`src/rtl/fetch_addr_seq.sv`:
```
// rtl/fetch_addr_seq.sv - instruction-fetch PC sequencer with imem req/ack and jump redirect
// Optional misaligned register-jump trap: define FETCH_MISALIGN_TRAP_EN.
module fetch_addr_seq #(
    parameter int              PC_W     = 32,
    parameter logic [PC_W-1:0] RESET_PC = '0
) (
    input  logic            clk,
    input  logic            rst,
    input  logic            stall,
    input  logic            jmp_valid,
    input  logic [25:0]     jmp_idx,
    input  logic            jr_valid,
    input  logic [PC_W-1:0] jr_addr,
    output logic            imem_req,
    output logic [PC_W-3:0] imem_waddr,
    input  logic            imem_ack,
    input  logic [31:0]     imem_rdata,
    output logic            instr_valid,
    output logic [31:0]     instr,
    output logic [PC_W-1:0] instr_pc,
    output logic [PC_W-1:0] pc,
    output logic            misalign_err
);

    typedef enum logic [1:0] {IDLE, REQ, HOLD, ERR} state_t;

    state_t          state;
    logic [PC_W-1:0] jmp_target;
    logic [PC_W-1:0] jr_target;
    logic            redirect;
    logic            jr_bad;

    // Jump region bits come from the current PC, not from the target.
    always_comb begin
        jmp_target        = pc;
        jmp_target[27:0]  = {jmp_idx, 2'b00};
        jr_target         = jr_addr;
        jr_target[1:0]    = 2'b00;
    end

    assign redirect   = (state != ERR) && (jr_valid || jmp_valid);
    assign imem_waddr = pc[PC_W-1:2];

`ifdef FETCH_MISALIGN_TRAP_EN
    assign jr_bad       = jr_valid && (jr_addr[1:0] != 2'b00);
    assign misalign_err = (state == ERR);
`else
    assign jr_bad       = 1'b0;
    assign misalign_err = 1'b0;
`endif

    always_ff @(posedge clk or negedge rst) begin
        if (!rst) begin
            state       <= IDLE;
            pc          <= RESET_PC;
            imem_req    <= 1'b0;
            instr_valid <= 1'b0;
            instr       <= '0;
            instr_pc    <= '0;
        end else if (redirect) begin
            // Any outstanding request or held instruction is abandoned.
            imem_req    <= 1'b0;
            instr_valid <= 1'b0;
            if (jr_bad) begin
                pc    <= jr_addr;
                state <= ERR;
            end else begin
                pc    <= jr_valid ? jr_target : jmp_target;
                state <= IDLE;
            end
        end else begin
            case (state)
                IDLE: begin
                    state       <= REQ;
                    imem_req    <= 1'b1;
                    instr_valid <= 1'b0;
                end
                REQ: begin
                    if (imem_ack) begin
                        instr       <= imem_rdata;
                        instr_pc    <= pc;
                        instr_valid <= 1'b1;
                        pc          <= pc + PC_W'(4);
                        if (stall) begin
                            state    <= HOLD;
                            imem_req <= 1'b0;
                        end
                    end else begin
                        instr_valid <= 1'b0;
                    end
                end
                HOLD: begin
                    if (!stall) begin
                        state       <= REQ;
                        imem_req    <= 1'b1;
                        instr_valid <= 1'b0;
                    end
                end
                default: begin
                    imem_req    <= 1'b0;
                    instr_valid <= 1'b0;
                end
            endcase
        end
    end

endmodule
```
`config.mk`:
```
export PLATFORM = asap7
export DESIGN_NAME = fetch_addr_seq
export DESIGN_NICKNAME = d
export VERILOG_FILES = /design/src/rtl/fetch_addr_seq.sv
export SDC_FILE = /design/constraint.sdc
export NUM_CORES = 1
export LEC_CHECK = 0
export ABC_AREA = 1
export BUFFER_PORTS_ARGS = -buffer_cell BUFx2_ASAP7_75t_R
export CORE_UTILIZATION = 50
export CORNER = BC
export DETAILED_ROUTE_END_ITERATION = 8
export PLACE_DENSITY = 0.79
export SLEW_MARGIN = 20
export SYNTH_ARGS = -nofsm -noshare
export SYNTH_HDL_FRONTEND = slang
export SYNTH_SLANG_ARGS = --single-unit
```
`constraint.sdc`:
```
# times in ps, capacitances in fF
create_clock -name clk -period 270 [get_ports clk]
set_input_delay 0 -clock clk [delete_from_list [all_inputs] [get_ports clk]]
set_output_delay 0 -clock clk [all_outputs]
set_load 10 [all_outputs]
```
**After elaboration in Yosys (flattened, before gate mapping)**

Cells that the tools add are included.

- $add $sub $neg: 1
- Equal/unequal tests: 7
- Multiplexer cells: 18
- Bitwise operators: 1
- Reduce and logical (&&, ||, !) cells: 11

Operator list:

| kind | number |
|---|---|
| two-way mux 32 bit | 4 |
| adder 32 x 3 -> 32 bit, second input constant | 1 |
| inequality test 3 bit, second input constant | 3 |
| AND reduction 3 bit | 3 |
| two-way mux 2 bit | 4 |
| two-way mux 1 bit | 7 |
| case mux 2 bit (3 select lines) | 1 |
| inequality test 2 bit, second input constant | 2 |
| AND reduction 4 bit | 1 |
| nonzero test 2 bit | 2 |
| nonzero test 4 bit | 1 |
| case mux 1 bit (3 select lines) | 1 |
| == test 2 x 1 -> 1 bit, second input constant | 1 |
| == test 2 bit, second input constant | 1 |
| logical NOT 2 bit | 1 |
| case mux 1 bit (2 select lines) | 1 |
| AND reduction 2 bit | 1 |
| logical AND 1 bit | 1 |
| logical OR 1 bit | 1 |
| inverter 1 bit | 1 |

- Bits in registers: 100
- Bits of input ports: 96
- Output and inout bits: 129
- Word-level logic and storage cells: 45

**Depth between registers and ports, before layout**

Gate-level depths: netlist of the first run.

- Depth in word-level cells: 4
- Gate-level depth with buffers: 10
- Gate-level depth less buffers: 9

**Worst setup path after synthesis of the first run**

Ideal clock, no wire load.

- Path type: reg2reg
- Start point: register pc[8]
- End point: register pc[28]
- Setup time: 15.0 ps
- Data arrival time: 203.6 ps
- Data required time: 255.0 ps
- Slack: 51.4 ps
- Cell stages (with the launch flop): 9
- Path buffers: 0
- Clock period less this slack: 218.6 ps
- Cell sequence: DFFASRHQNx1 > INVx1 > NAND2x1 > NOR2x1 > NAND2x1 > INVx2 > NAND2x1 > NAND3x1 > AOI21x1

- Word-level cells in the longest chain between the ends: 4

RTL lines:

| what | line | source |
|---|---|---|
| from (decl) | 21 | `output logic [PC_W-1:0] pc,` |
| from (signal assigned) | 65 | `pc <= jr_addr;` |
| from (signal assigned) | 68 | `pc <= jr_valid ? jr_target : jmp_target;` |
| from (signal assigned) | 83 | `pc <= pc + PC_W'(4);` |
| adder 32 x 3 -> 32 bit | 83 |  |
| two-way mux 32 bit | 79 | `if (imem_ack) begin` |
| two-way mux 32 bit | 72 | `case (state)` |
| two-way mux 32 bit | 60 | `end else if (redirect) begin` |

Every way passes these cells. The select of a mux whose other input is x is not followed.
A chain may end at the register's enable or synchronous reset.

**Worst setup path after layout of the first run**

- Start point: register state[0]
- End point: register pc[6]

- Word-level cells in the longest chain between the ends: 4
- Elaborated cells on any way between the ends: 7
- Classes of those cells: eq/ne: 2; mux: 1; reduce/logical: 4

RTL lines:

| what | line | source |
|---|---|---|
| from (decl) | 27 | `state_t state;` |
| from (signal assigned) | 54 | `state <= IDLE;` |
| from (signal assigned) | 66 | `state <= ERR;` |
| from (signal assigned) | 69 | `state <= IDLE;` |
| inequality test 2 bit | 41 | `assign redirect = (state != ERR) && (jr_valid \|\| jmp_valid);` |
| logical AND 1 bit | 41 |  |
| nonzero test 2 bit (no source line) | n/a |  |
| AND reduction 2 bit (no source line) | n/a |  |

Parallel ways exist; a longest one is shown, timed or not.

==> impl_metrics.py, run 1 <==
metrics = {
    "run_status": {
        "run_status": "completed",
    },
    "yosys": {
        "synth_simple_gate_area_share": 0.269,
        "ys_top_cells_by_area": "DFFASRHQNx1_ASAP7_75t_R 41%, NOR2x1_ASAP7_75t_R 9.3%, AO21x1_ASAP7_75t_R 8.7%, NAND2x1_ASAP7_75t_R 6.0%, BUFx2_ASAP7_75t_R 5.7%",
        "synth_cells": 718,
        "combinational_family_with_the_most_area_after_synthesis": "simple AND/OR/NAND/NOR gates",
        "compound_cell_area_share_of_the_yosys_netlist": 0.196,
        "dominantRegCellSynth": "DFFASRHQNx1_ASAP7_75t_R",
        "synth_xor_xnor_area_share": 0.00540,
        "netlist_area_um2": 89.1,
        "synth-seq-cells": 96,
        "yosysTopAreaCellShare": 0.408,
        "synth_adder_area_share": 0,
        "synthesis.area_per_instance_um2": 0.124,
        "synth.lib_cells_used.distinct": 38,
        "synth_largest_area_cell": "DFFASRHQNx1_ASAP7_75t_R",
        "synth.yosys.seq_area_share": 0.408,
        "share_of_flip_flops_with_an_asynchronous_set_or_reset": 1.00,
        "ys_warn_count": 1,
    },
    "setup_path": {
        "r2r_end": "pc[6]$_DFFE_PN0P_",
        "timing.critical_path.arrival_ps": 281,
        "critical_path.reg2reg.startpoint": "state[0]$_DFFE_PN0P_",
        "slowest_cell_on_the_critical_path": "DFFASRHQNx1_ASAP7_75t_R",
        "longest_individual_stage_delay_on_the_worst_path_ps": 57,
        "critPathRequiredTime_ps": 309,
        "path_cells": "INVx2 -> NAND2x2 -> NAND2x2 -> INVx4 -> NOR2x2 -> BUFx3 -> AO21x1 -> AOI221x1 -> BUFx2",
        "timing.critical_path.to_type": "flip-flop",
        "worst_setup_path_start_kind": "flip-flop",
        "worst_path_most_repeated_cell": "NAND2x2_ASAP7_75t_R",
        "setup_cp_type": "flip-flop to flip-flop",
        "reg2regPathDepth": 9,
        "path_max_fanout": 25,
        "r2r_setup_slack_ps": 28,
    },
    "sta": {
        "finalCritPeriodShare": 0.896,
        "max_clock_freq_ghz": 4.13,
        "grt_setup_unrepaired": "no",
        "timing.final.setup_violations": 0,
        "tns_ps": 0,
        "number_of_hold_violations_in_the_final_report": 0,
        "clock_skew_ps": 4.52,
        "layout_min_cycle_time_ps": 242,
        "layout_setup_ws_ps": 28.2,
        "tightestPinTransition_ps": 149,
        "final_max_slew_viol_count": 0,
        "slew-limit-headroom": 0.535,
    },
    "final_layout": {
        "multi_input_area_um2": 41.9,
        "filler_free_cell_count_of_the_finished_design": 1297,
        "number_of_fill_cells_in_the_layout": 823,
        "post_route_cells_drive_above_1_share": 0.456,
        "synthToLayoutAreaGrowth_pct": 41.1,
        "antennaDiodeCount": 0,
        "layout.area.seq_um2": 36.4,
        "postLayoutCellArea_um2": 126,
        "nets": 1290,
    },
    "die": {
        "dieArea_um2": 236,
        "core.rowCount": 49,
        "area_of_the_core_um2": 176,
        "die_h_um": 15.3,
        "die_width_um": 15.3,
        "design.portCount": 225,
        "initial_utilization": 0.507,
    },
    "drt": {
        "routed_via_density": 6.23,
        "m3_length_um": 1180,
        "dr.first_iter.drc_count": 179,
        "drc": 0,
        "firstDrtPassIters": 4,
        "drt_wl_total_um": 2390,
        "drt-m2-wl_um": 765,
        "drtAntennaViolNets": 0,
        "wl_m4_um": 321,
        "wirelength_per_cell_um": 1.85,
        "via_count": 8081,
    },
    "clock_network": {
        "cts.root.buffer_cell": "BUFx4_ASAP7_75t_R",
        "max-clock-path-buffers": 2,
        "cts-buffers-inserted": 9,
        "path_clk_slew_ps": 25,
        "cts-resized-gates": 0,
        "clock_latency_ps": 51,
        "cts_setup_buffers": 0,
        "holdBufCountCts": 212,
        "clock_tree.htree_level_count": 3,
        "cts_tree": "done",
        "clock_sink_count": 96,
    },
    "global_routing": {
        "number_of_global_route_vias_before_repair": 7682,
        "pin_count_of_the_biggest_net_entering_global_routing": 60,
        "gr-total-overflow": 0,
        "global_route_total_usage_across_every_layer": 0.125,
        "grt_pass1_wl_um": 3740,
    },
    "power": {
        "power.density_cell_area_nw_per_um2": 6190,
        "portion_of_total_power_attributed_to_combinational_logic": 0.178,
        "ir_worst_vdd_mv": 2.88,
        "power_switching_share": 0.367,
        "p_int_uw": 493,
        "p_clk_frac": 0.424,
        "net-switching-power_uw": 286,
        "power_frac_seq": 0.398,
        "static-leakage-power_uw": 0.0732,
    },
    "placement": {
        "hpwl_um": 1610,
        "placedCellCount": 1068,
        "dpl_cell_area_um2": 108,
        "gp_routability_congestion": 0.584,
        "buffer_ports.inserted": 217,
        "dp_slack_ps": 40.6,
    },
    "hold_path": {
        "timing.hold.worst.class": "primary input to flip-flop",
        "hold_path_startpoint": "stall",
        "hold_path_end": "imem_req$_DFFE_PN0P_",
        "hold_path_depth": 6,
    },
    "job": {
        "drv.max_cap_violation_count": 0,
    },
}
-- registers in the layout (all words and copies together), names as in the netlist --
register     count
instr_pc        30
state            2
imem_req         1
pc              30
instr           32
instr_valid      1
-- final cells by class --
class | count | area share
inverters | 113 | 0.0401
clock buffers | 9 | 0.00731
flip-flops and latches | 96 | 0.289
multi-input cells | 431 | 0.334
clock inverters | 7 | 0.0131
well taps | 98 | 0.0227
repair buffers | 442 | 0.259
tie cells | 101 | 0.0351
-- Yosys cell counts, drive strengths merged (2+ instances only) --
cell         n
INV        113
NOR2        98
DFFASRHQN   96
AO21        89
BUF         76
NAND2       64
AND3        40
AND2        38
AOI21       22
OAI21       22
OA21        12
OA211       10
OR2         10
AOI22        5
NAND3        3
NOR3         3
XOR2         3
AOI221       2
OR4          2
-- through the flow --
stage | utilization | hold slack [ps] | power, µW
after floorplan | - | -16.9 | 362
after global placement | 0.612 | 23.4 | 406
after detailed placement | 0.612 | 23.6 | 406
after CTS | 0.715 | 0.637 | 778
after global routing | 0.715 | 0.507 | 803
final | 0.715 | 3.26 | 779
-- worst max path at each step --
| stage | to | slack, ps | cells after the start | startpoint |
|---|---|---|---|---|
| floorplan | pc[28]$_DFFE_PN0P_ | 51 | 8 | pc[8]$_DFFE_PN0P_ |
| global placement | pc[5]$_DFFE_PN0P_ | 44 | 8 | state[1]$_DFFE_PN0P_ |
| detailed placement | pc[5]$_DFFE_PN0P_ | 41 | 8 | state[0]$_DFFE_PN0P_ |
| CTS | pc[6]$_DFFE_PN0P_ | 32 | 9 | state[0]$_DFFE_PN0P_ |
| global route | pc[6]$_DFFE_PN0P_ | 19 | 9 | state[0]$_DFFE_PN0P_ |
| finish | pc[6]$_DFFE_PN0P_ | 28 | 9 | state[0]$_DFFE_PN0P_ |
-- critical path: cells and delay by family, from the launching register on --
family	cells	cell delay (ps)
flip-flops	1	57
AND/OR/NAND/NOR	3	44
buffers and inverters	4	81
AO/OA/AOI/OAI	2	39
-- layout by cell type (no fill, tap or decap), types with 12 or more instances in the layout --
cell type / count
AND2x2_ASAP7_75t_R: 34
AND3x1_ASAP7_75t_R: 39
AO21x1_ASAP7_75t_R: 89
AOI21x1_ASAP7_75t_R: 22
BUFx2_ASAP7_75t_R: 430
DFFASRHQNx1_ASAP7_75t_R: 96
INVx1_ASAP7_75t_R: 108
NAND2x1_ASAP7_75t_R: 60
NOR2x1_ASAP7_75t_R: 95
OA21x2_ASAP7_75t_R: 12
OAI21x1_ASAP7_75t_R: 22
TIEHIx1_ASAP7_75t_R: 96
-- layer usage --
metal / up-vias / part of all wire / global-route usage
M1: 3066 / - / -
M2: 4198 / 0.32 / 0.274
M3: 687 / 0.49 / 0.258
M4: 130 / 0.13 / 0.0361
M5: 0 / 0.055 / 0.0425
M6: 0 / 0 / 0
M7: - / 0 / 0
-- kinds of logic (layout without fill, tap and decap cells) --
family | after synthesis | in the layout
buffers and inverters | 189 | 571
other | 2 | 101
AO/OA/AOI/OAI | 168 | 168
flip-flops | 96 | 96
AND/OR/NAND/NOR | 260 | 260
XOR/XNOR | 3 | 3
-- power by group through the flow --
stage	Clock [µW]	Sequential, µW	Combinational [µW]
2_1_floorplan	0	320	41.4
3_5_place_dp	0	321	85.3
3_3_place_gp	0	321	85.0
6_report	331	310	139
4_1_cts	334	310	135
5_1_grt	349	310	144
Note: power is estimated with default switching activity, not from simulation.
==> run 2: changes to the inputs <==
--- a/config.mk
+++ b/config.mk
@@ -7,10 +7,11 @@
 export LEC_CHECK = 0
 export ABC_AREA = 1
 export BUFFER_PORTS_ARGS = -buffer_cell BUFx2_ASAP7_75t_R
-export CORE_UTILIZATION = 50
+export CORE_UTILIZATION = 25
 export CORNER = BC
 export DETAILED_ROUTE_END_ITERATION = 8
-export PLACE_DENSITY = 0.79
+export GPL_ROUTABILITY_DRIVEN = 0
+export PLACE_DENSITY = 0.48
 export SLEW_MARGIN = 20
 export SYNTH_ARGS = -nofsm -noshare
 export SYNTH_HDL_FRONTEND = slang
==> run 2 against run 1 <==
First-iteration DRC count decreased by 28%. Critical path depth fell by 1. Flip-flop and latch count stayed put. Sequential power about the same. Sequential share of layout area fell by 0.35 points. Cell area increased by 1.2%. Final cell count grew 3.6%. Via count decreased by 3.0%. Critical endpoint is now pc[9]$_DFFE_PN0P_. Largest cell class unchanged.
==> impl_metrics.py, run 2 (synthesis gave the netlist of run 1 again) <==
metrics = {
    "run_status": {
        "run_status": "completed",
    },
    "die": {
        "core.rowCount": 69,
        "initial_utilization": 0.254,
        "die_width_um": 20.9,
        "design.portCount": 225,
        "area_of_the_core_um2": 351,
        "dieArea_um2": 436,
        "die_h_um": 20.9,
    },
    "global_routing": {
        "global_route_total_usage_across_every_layer": 0.0718,
        "number_of_global_route_vias_before_repair": 7506,
        "pin_count_of_the_biggest_net_entering_global_routing": 59,
        "grt_pass1_wl_um": 3940,
        "gr-total-overflow": 0,
    },
    "power": {
        "static-leakage-power_uw": 0.0746,
        "ir_worst_vdd_mv": 3.22,
        "power.density_cell_area_nw_per_um2": 6290,
    },
    "sta": {
        "finalCritPeriodShare": 0.939,
        "layout_min_cycle_time_ps": 254,
        "tns_ps": 0,
        "final_max_slew_viol_count": 0,
        "grt_setup_unrepaired": "no",
        "slew-limit-headroom": 0.671,
        "max_clock_freq_ghz": 3.94,
        "tightestPinTransition_ps": 105,
        "clock_skew_ps": 4.82,
        "timing.final.setup_violations": 0,
        "number_of_hold_violations_in_the_final_report": 0,
    },
    "clock_network": {
        "cts_tree": "done",
        "clock_sink_count": 96,
        "cts-resized-gates": 0,
        "max-clock-path-buffers": 2,
        "cts-buffers-inserted": 9,
        "path_clk_slew_ps": 24,
        "clock_tree.htree_level_count": 3,
        "clock_latency_ps": 52,
        "cts.root.buffer_cell": "BUFx4_ASAP7_75t_R",
    },
    "final_layout": {
        "nets": 1297,
        "registers.top_by_ff_count": "instr",
        "reg_top3": "instr x32, instr_pc x30, pc x30",
        "number_of_fill_cells_in_the_layout": 1872,
        "synthToLayoutAreaGrowth_pct": 42.9,
        "final_cell_mix": "433 x BUFx2_ASAP7_75t_R, 108 x INVx1_ASAP7_75t_R, 96 x DFFASRHQNx1_ASAP7_75t_R, 96 x TIEHIx1_ASAP7_75t_R, 95 x NOR2x1_ASAP7_75t_R",
        "filler_free_cell_count_of_the_finished_design": 1344,
        "antennaDiodeCount": 0,
        "layout_commonest_cell": "BUFx2_ASAP7_75t_R",
        "largest_register_ff_count": 32,
        "post_route_cells_drive_above_1_share": 0.459,
    },
    "drt": {
        "drtAntennaViolNets": 0,
        "dr.first_iter.drc_count": 128,
        "via_count": 7840,
        "firstDrtPassIters": 3,
        "drt_wl_total_um": 2580,
        "drc": 0,
        "wl_m4_um": 186,
        "routed_via_density": 5.83,
        "drt-m2-wl_um": 1100,
        "m3_length_um": 1190,
        "wirelength_per_cell_um": 1.92,
    },
    "setup_path": {
        "worst_setup_path_start_kind": "flip-flop",
        "critical_path.reg2reg.startpoint": "state[0]$_DFFE_PN0P_",
        "path_max_fanout": 23,
        "critPathRequiredTime_ps": 310,
        "timing.critical_path.arrival_ps": 294,
        "timing.critical_path.to_type": "flip-flop",
        "startpoint_of_the_most_critical_setup_path": "state[0]$_DFFE_PN0P_",
        "setup_cp_type": "flip-flop to flip-flop",
    },
    "placement": {
        "buffer_ports.inserted": 217,
        "placedCellCount": 1112,
        "hpwl_um": 1920,
    },
    "job": {
        "drv.max_cap_violation_count": 0,
    },
    "hold_path": {
        "timing.hold.worst.class": "primary input to asynchronous set/reset pin",
    },
}
==> run 2: per-layer routing <==
| layer | up-vias | GRT usage | part of all wire |
|---|---|---|---|
| M2 | 4254 | 0.167 | 0.43 |
| M1 | 3080 | - | - |
| M4 | 129 | 0.0245 | 0.072 |
| M7 | - | 0 | 0 |
| M6 | 0 | 0 | 0 |
| M5 | 0 | 0.0191 | 0.037 |
| M3 | 377 | 0.141 | 0.46 |
==> run 2: cell type report <==
type / count / area (µm²) / share of cell area
timing repair buffer: 449 / 33.4 / 0.262
clock buffer: 12 / 1.50 / 0.0118
inverter: 113 / 5.04 / 0.0396
sequential: 96 / 36.4 / 0.286
multi-input combinational: 431 / 41.9 / 0.329
clock inverter: 4 / 0.598 / 0.00470
tie: 101 / 4.42 / 0.0347
tap: 138 / 4.02 / 0.0316
==> run 2: where the power goes <==
group          leakage, µW  switching (µW)  internal (µW)
combinational       0.0631            63.0           76.2
sequential         0.00996               0            310
clock              0.00152             202            150
==> run 2: critical path, stage by stage, from the launching register on <==
cell	delay, ps
DFFASRHQNx1_ASAP7_75t_R	58
INVx2_ASAP7_75t_R	17
AND3x4_ASAP7_75t_R	34
INVx1_ASAP7_75t_R	32
NAND2x2_ASAP7_75t_R	43
AND2x2_ASAP7_75t_R	23
AOI22x1_ASAP7_75t_R	7
BUFx2_ASAP7_75t_R	17
OAI21x1_ASAP7_75t_R	5
==> run 2: what timing repair did <==
action                                 in CTS  in global routing
endpoints found under the hold margin      93                  2
setup buffers                               0                  0
hold buffers                              214                  2
==> run 2: through the flow <==
| stage | power (µW) | instance area (µm²) | util | hold WS, ps | setup slack (ps) |
|---|---|---|---|---|---|
| final | 801 | 127 | 0.363 | 1.76 | 16.4 |
| after global routing | 833 | 127 | 0.363 | 0.105 | 7.43 |
| after CTS | 810 | 127 | 0.362 | 0.00569 | 12.3 |
| after detailed placement | 409 | 109 | 0.312 | 21.9 | 21.8 |
| after global placement | 409 | 109 | 0.312 | 22.2 | 25.4 |
| after floorplan | 362 | 93.4 | - | -16.9 | 51.4 |
==> run 2: path summary, 6_finish.rpt <==
check,depth (start not counted),endpoint,slack (ps)
worst min register to register,1,instr_pc[7]$_DFFE_PN0P_,40
worst max register to register,8,pc[9]$_DFFE_PN0P_,16
worst min-delay path,5,instr_pc[15]$_DFFE_PN0P_,2
worst max-delay path,8,pc[9]$_DFFE_PN0P_,16
min in group clk,6,instr[26]$_DFFE_PN0P_,3
max in group asynchronous,5,pc[11]$_DFFE_PN0P_,226
==> run 3: changes to the inputs <==
--- a/config.mk
+++ b/config.mk
@@ -7,11 +7,11 @@
 export LEC_CHECK = 0
 export ABC_AREA = 1
 export BUFFER_PORTS_ARGS = -buffer_cell BUFx2_ASAP7_75t_R
-export CORE_UTILIZATION = 25
+export CORE_UTILIZATION = 45
 export CORNER = BC
 export DETAILED_ROUTE_END_ITERATION = 8
 export GPL_ROUTABILITY_DRIVEN = 0
-export PLACE_DENSITY = 0.48
+export PLACE_DENSITY = 0.74
 export SLEW_MARGIN = 20
 export SYNTH_ARGS = -nofsm -noshare
 export SYNTH_HDL_FRONTEND = slang
==> run 3 against run 2 <==
Total power decreased by 4.5%. Core utilization increased by 28 points. Sequential power about the same. Sequential share of layout area increased by 0.53 points. Worst hold slack got worse by 0.24 ps. Non-clock buffer count shrank 15. Routed wire length shrank 7.6%. Final cell count is 3.8% lower. First-iteration DRC count is 9.4% higher. Critical path depth did not move. Largest power group unchanged.
==> impl_metrics.py, run 3 (synthesis gave the netlist of run 1 again) <==
metrics = {
    "power": {
        "power.density_cell_area_nw_per_um2": 6120,
        "ir_worst_vdd_mv": 2.44,
        "static-leakage-power_uw": 0.0733,
        "finalPower_uw": 765,
    },
    "final_layout": {
        "number_of_fill_cells_in_the_layout": 1034,
        "nets": 1282,
        "reg_top3": "instr x32, instr_pc x30, pc x30",
        "layout_commonest_cell": "BUFx2_ASAP7_75t_R",
        "largest_register_ff_count": 32,
        "filler_free_cell_count_of_the_finished_design": 1293,
        "post_layout_utilization_of_the_core": 0.646,
        "postLayoutCellArea_um2": 125,
        "synthToLayoutAreaGrowth_pct": 40.3,
        "registers.top_by_ff_count": "instr",
        "post_route_cells_drive_above_1_share": 0.453,
        "final_cell_mix": "422 x BUFx2_ASAP7_75t_R, 108 x INVx1_ASAP7_75t_R, 96 x DFFASRHQNx1_ASAP7_75t_R, 96 x TIEHIx1_ASAP7_75t_R, 95 x NOR2x1_ASAP7_75t_R",
        "antennaDiodeCount": 0,
    },
    "clock_network": {
        "max-clock-path-buffers": 2,
        "path_clk_slew_ps": 23,
        "clock_tree.htree_level_count": 3,
        "clock_latency_ps": 51,
        "cts_setup_buffers": 0,
        "cts_tree": "done",
        "clock_sink_count": 96,
        "cts.root.buffer_cell": "BUFx4_ASAP7_75t_R",
        "cts-resized-gates": 0,
        "cts-buffers-inserted": 9,
    },
    "drt": {
        "drc": 0,
        "wirelength_per_cell_um": 1.84,
        "drtAntennaViolNets": 0,
        "drt_wl_total_um": 2380,
        "routed_via_density": 6.13,
        "via_count": 7922,
        "dr.first_iter.drc_count": 140,
        "firstDrtPassIters": 4,
    },
    "setup_path": {
        "reg2regPathDepth": 8,
        "r2r_setup_slack_ps": 13,
        "setup_cp_type": "flip-flop to flip-flop",
        "worst_setup_path_start_kind": "flip-flop",
        "timing.critical_path.arrival_ps": 294,
        "path_max_fanout": 53,
        "critPathRequiredTime_ps": 307,
        "timing.critical_path.to_type": "flip-flop",
    },
    "placement": {
        "placedCellCount": 1072,
        "hpwl_um": 1660,
        "dpl_cell_area_um2": 108,
        "buffer_ports.inserted": 217,
    },
    "sta": {
        "max_clock_freq_ghz": 3.88,
        "number_of_hold_violations_in_the_final_report": 0,
        "timing.final.setup_violations": 0,
        "final_max_slew_viol_count": 0,
        "tns_ps": 0,
        "tightestPinTransition_ps": 104,
        "finalCritPeriodShare": 0.954,
        "clock_skew_ps": 4.50,
        "layout_min_cycle_time_ps": 257,
        "slew-limit-headroom": 0.674,
        "grt_setup_unrepaired": "no",
    },
    "die": {
        "core.rowCount": 51,
        "initial_utilization": 0.461,
        "area_of_the_core_um2": 193,
        "dieArea_um2": 258,
        "die_width_um": 16.1,
        "die_h_um": 16.1,
        "design.portCount": 225,
    },
    "global_routing": {
        "grt_pass1_wl_um": 3750,
        "global_route_total_usage_across_every_layer": 0.112,
        "pin_count_of_the_biggest_net_entering_global_routing": 54,
        "gr-total-overflow": 0,
        "number_of_global_route_vias_before_repair": 7561,
    },
    "job": {
        "drv.max_cap_violation_count": 0,
    },
    "hold_path": {
        "timing.hold.worst.class": "primary input to flip-flop",
        "hold_path_depth": 5,
    },
    "run_status": {
        "run_status": "completed",
    },
}
## run 3: cell count changes in the layout (fill, tap and decap cells not counted)
cell / delta
INVx3_ASAP7_75t_R: +1
BUFx8_ASAP7_75t_R: -1
BUFx2_ASAP7_75t_R: -11
BUFx6f_ASAP7_75t_R: -2
CKINVDCx6p67_ASAP7_75t_R: +1
BUFx12_ASAP7_75t_R: -1
INVx5_ASAP7_75t_R: -1
INVx4_ASAP7_75t_R: +1
BUFx3_ASAP7_75t_R: -2
## run 3: what timing repair did
action,4_1_cts,5_1_grt
endpoints found under the setup margin,0,0
hold buffers,205,0
endpoints found under the hold margin,94,0
## run 3: worst paths after layout
kind,from,end
setup / recovery,state[0]$_DFFE_PN0P_,instr[31]$_DFFE_PN0P_
hold / removal,jr_addr[13],pc[13]$_DFFE_PN0P_
setup reg to reg,state[0]$_DFFE_PN0P_,instr[31]$_DFFE_PN0P_
hold reg to reg,instr_valid$_DFFE_PN0P_,instr_valid$_DFFE_PN0P_
max in group asynchronous,rst,instr_pc[30]$_DFFE_PN0P_
min in group asynchronous,rst,pc[9]$_DFFE_PN0P_
## run 3: metrics by stage
step	hold slack (ps)	setup slack, ps
2_1_floorplan	-16.9	51.4
3_3_place_gp	18.8	29.9
3_5_place_dp	19.1	27.2
4_1_cts	0.0473	17.9
5_1_grt	0.503	6.35
6_report	1.52	12.5
## run 3: where the power goes
part / internal, µW / switching, µW
Clock: 115 / 205
Sequential: 310 / 0
Combinational: 73.0 / 62.7
Total: 497 / 268
## run 3: area by class of cell
class	count	area (µm²)	share of cell area
clock inverter	6	1.01	0.00805
multi-input combinational	431	41.9	0.336
sequential	96	36.4	0.291
inverter	113	5.04	0.0404
tap	102	2.97	0.0238
clock buffer	10	1.09	0.00875
timing repair buffer	434	32.1	0.257
tie	101	4.42	0.0354
## run 3: critical path: stages, from the launching register on
cell	delay (ps)
DFFASRHQNx1_ASAP7_75t_R	58
INVx2_ASAP7_75t_R	18
NAND2x2_ASAP7_75t_R	16
NAND2x2_ASAP7_75t_R	17
BUFx6f_ASAP7_75t_R	35
BUFx3_ASAP7_75t_R	35
AND3x1_ASAP7_75t_R	21
BUFx2_ASAP7_75t_R	14
AO21x1_ASAP7_75t_R	10
## run 3: per-layer routing
layer	wire length, µm	global-route usage	vias to the layer above	share of wire
M1	-	-	3050	-
M2	811	0.251	4124	0.34
M3	1160	0.229	623	0.49
M4	292	0.0303	125	0.12
M5	116	0.0388	0	0.049
M6	0	0	0	0
M7	0	0	-	0
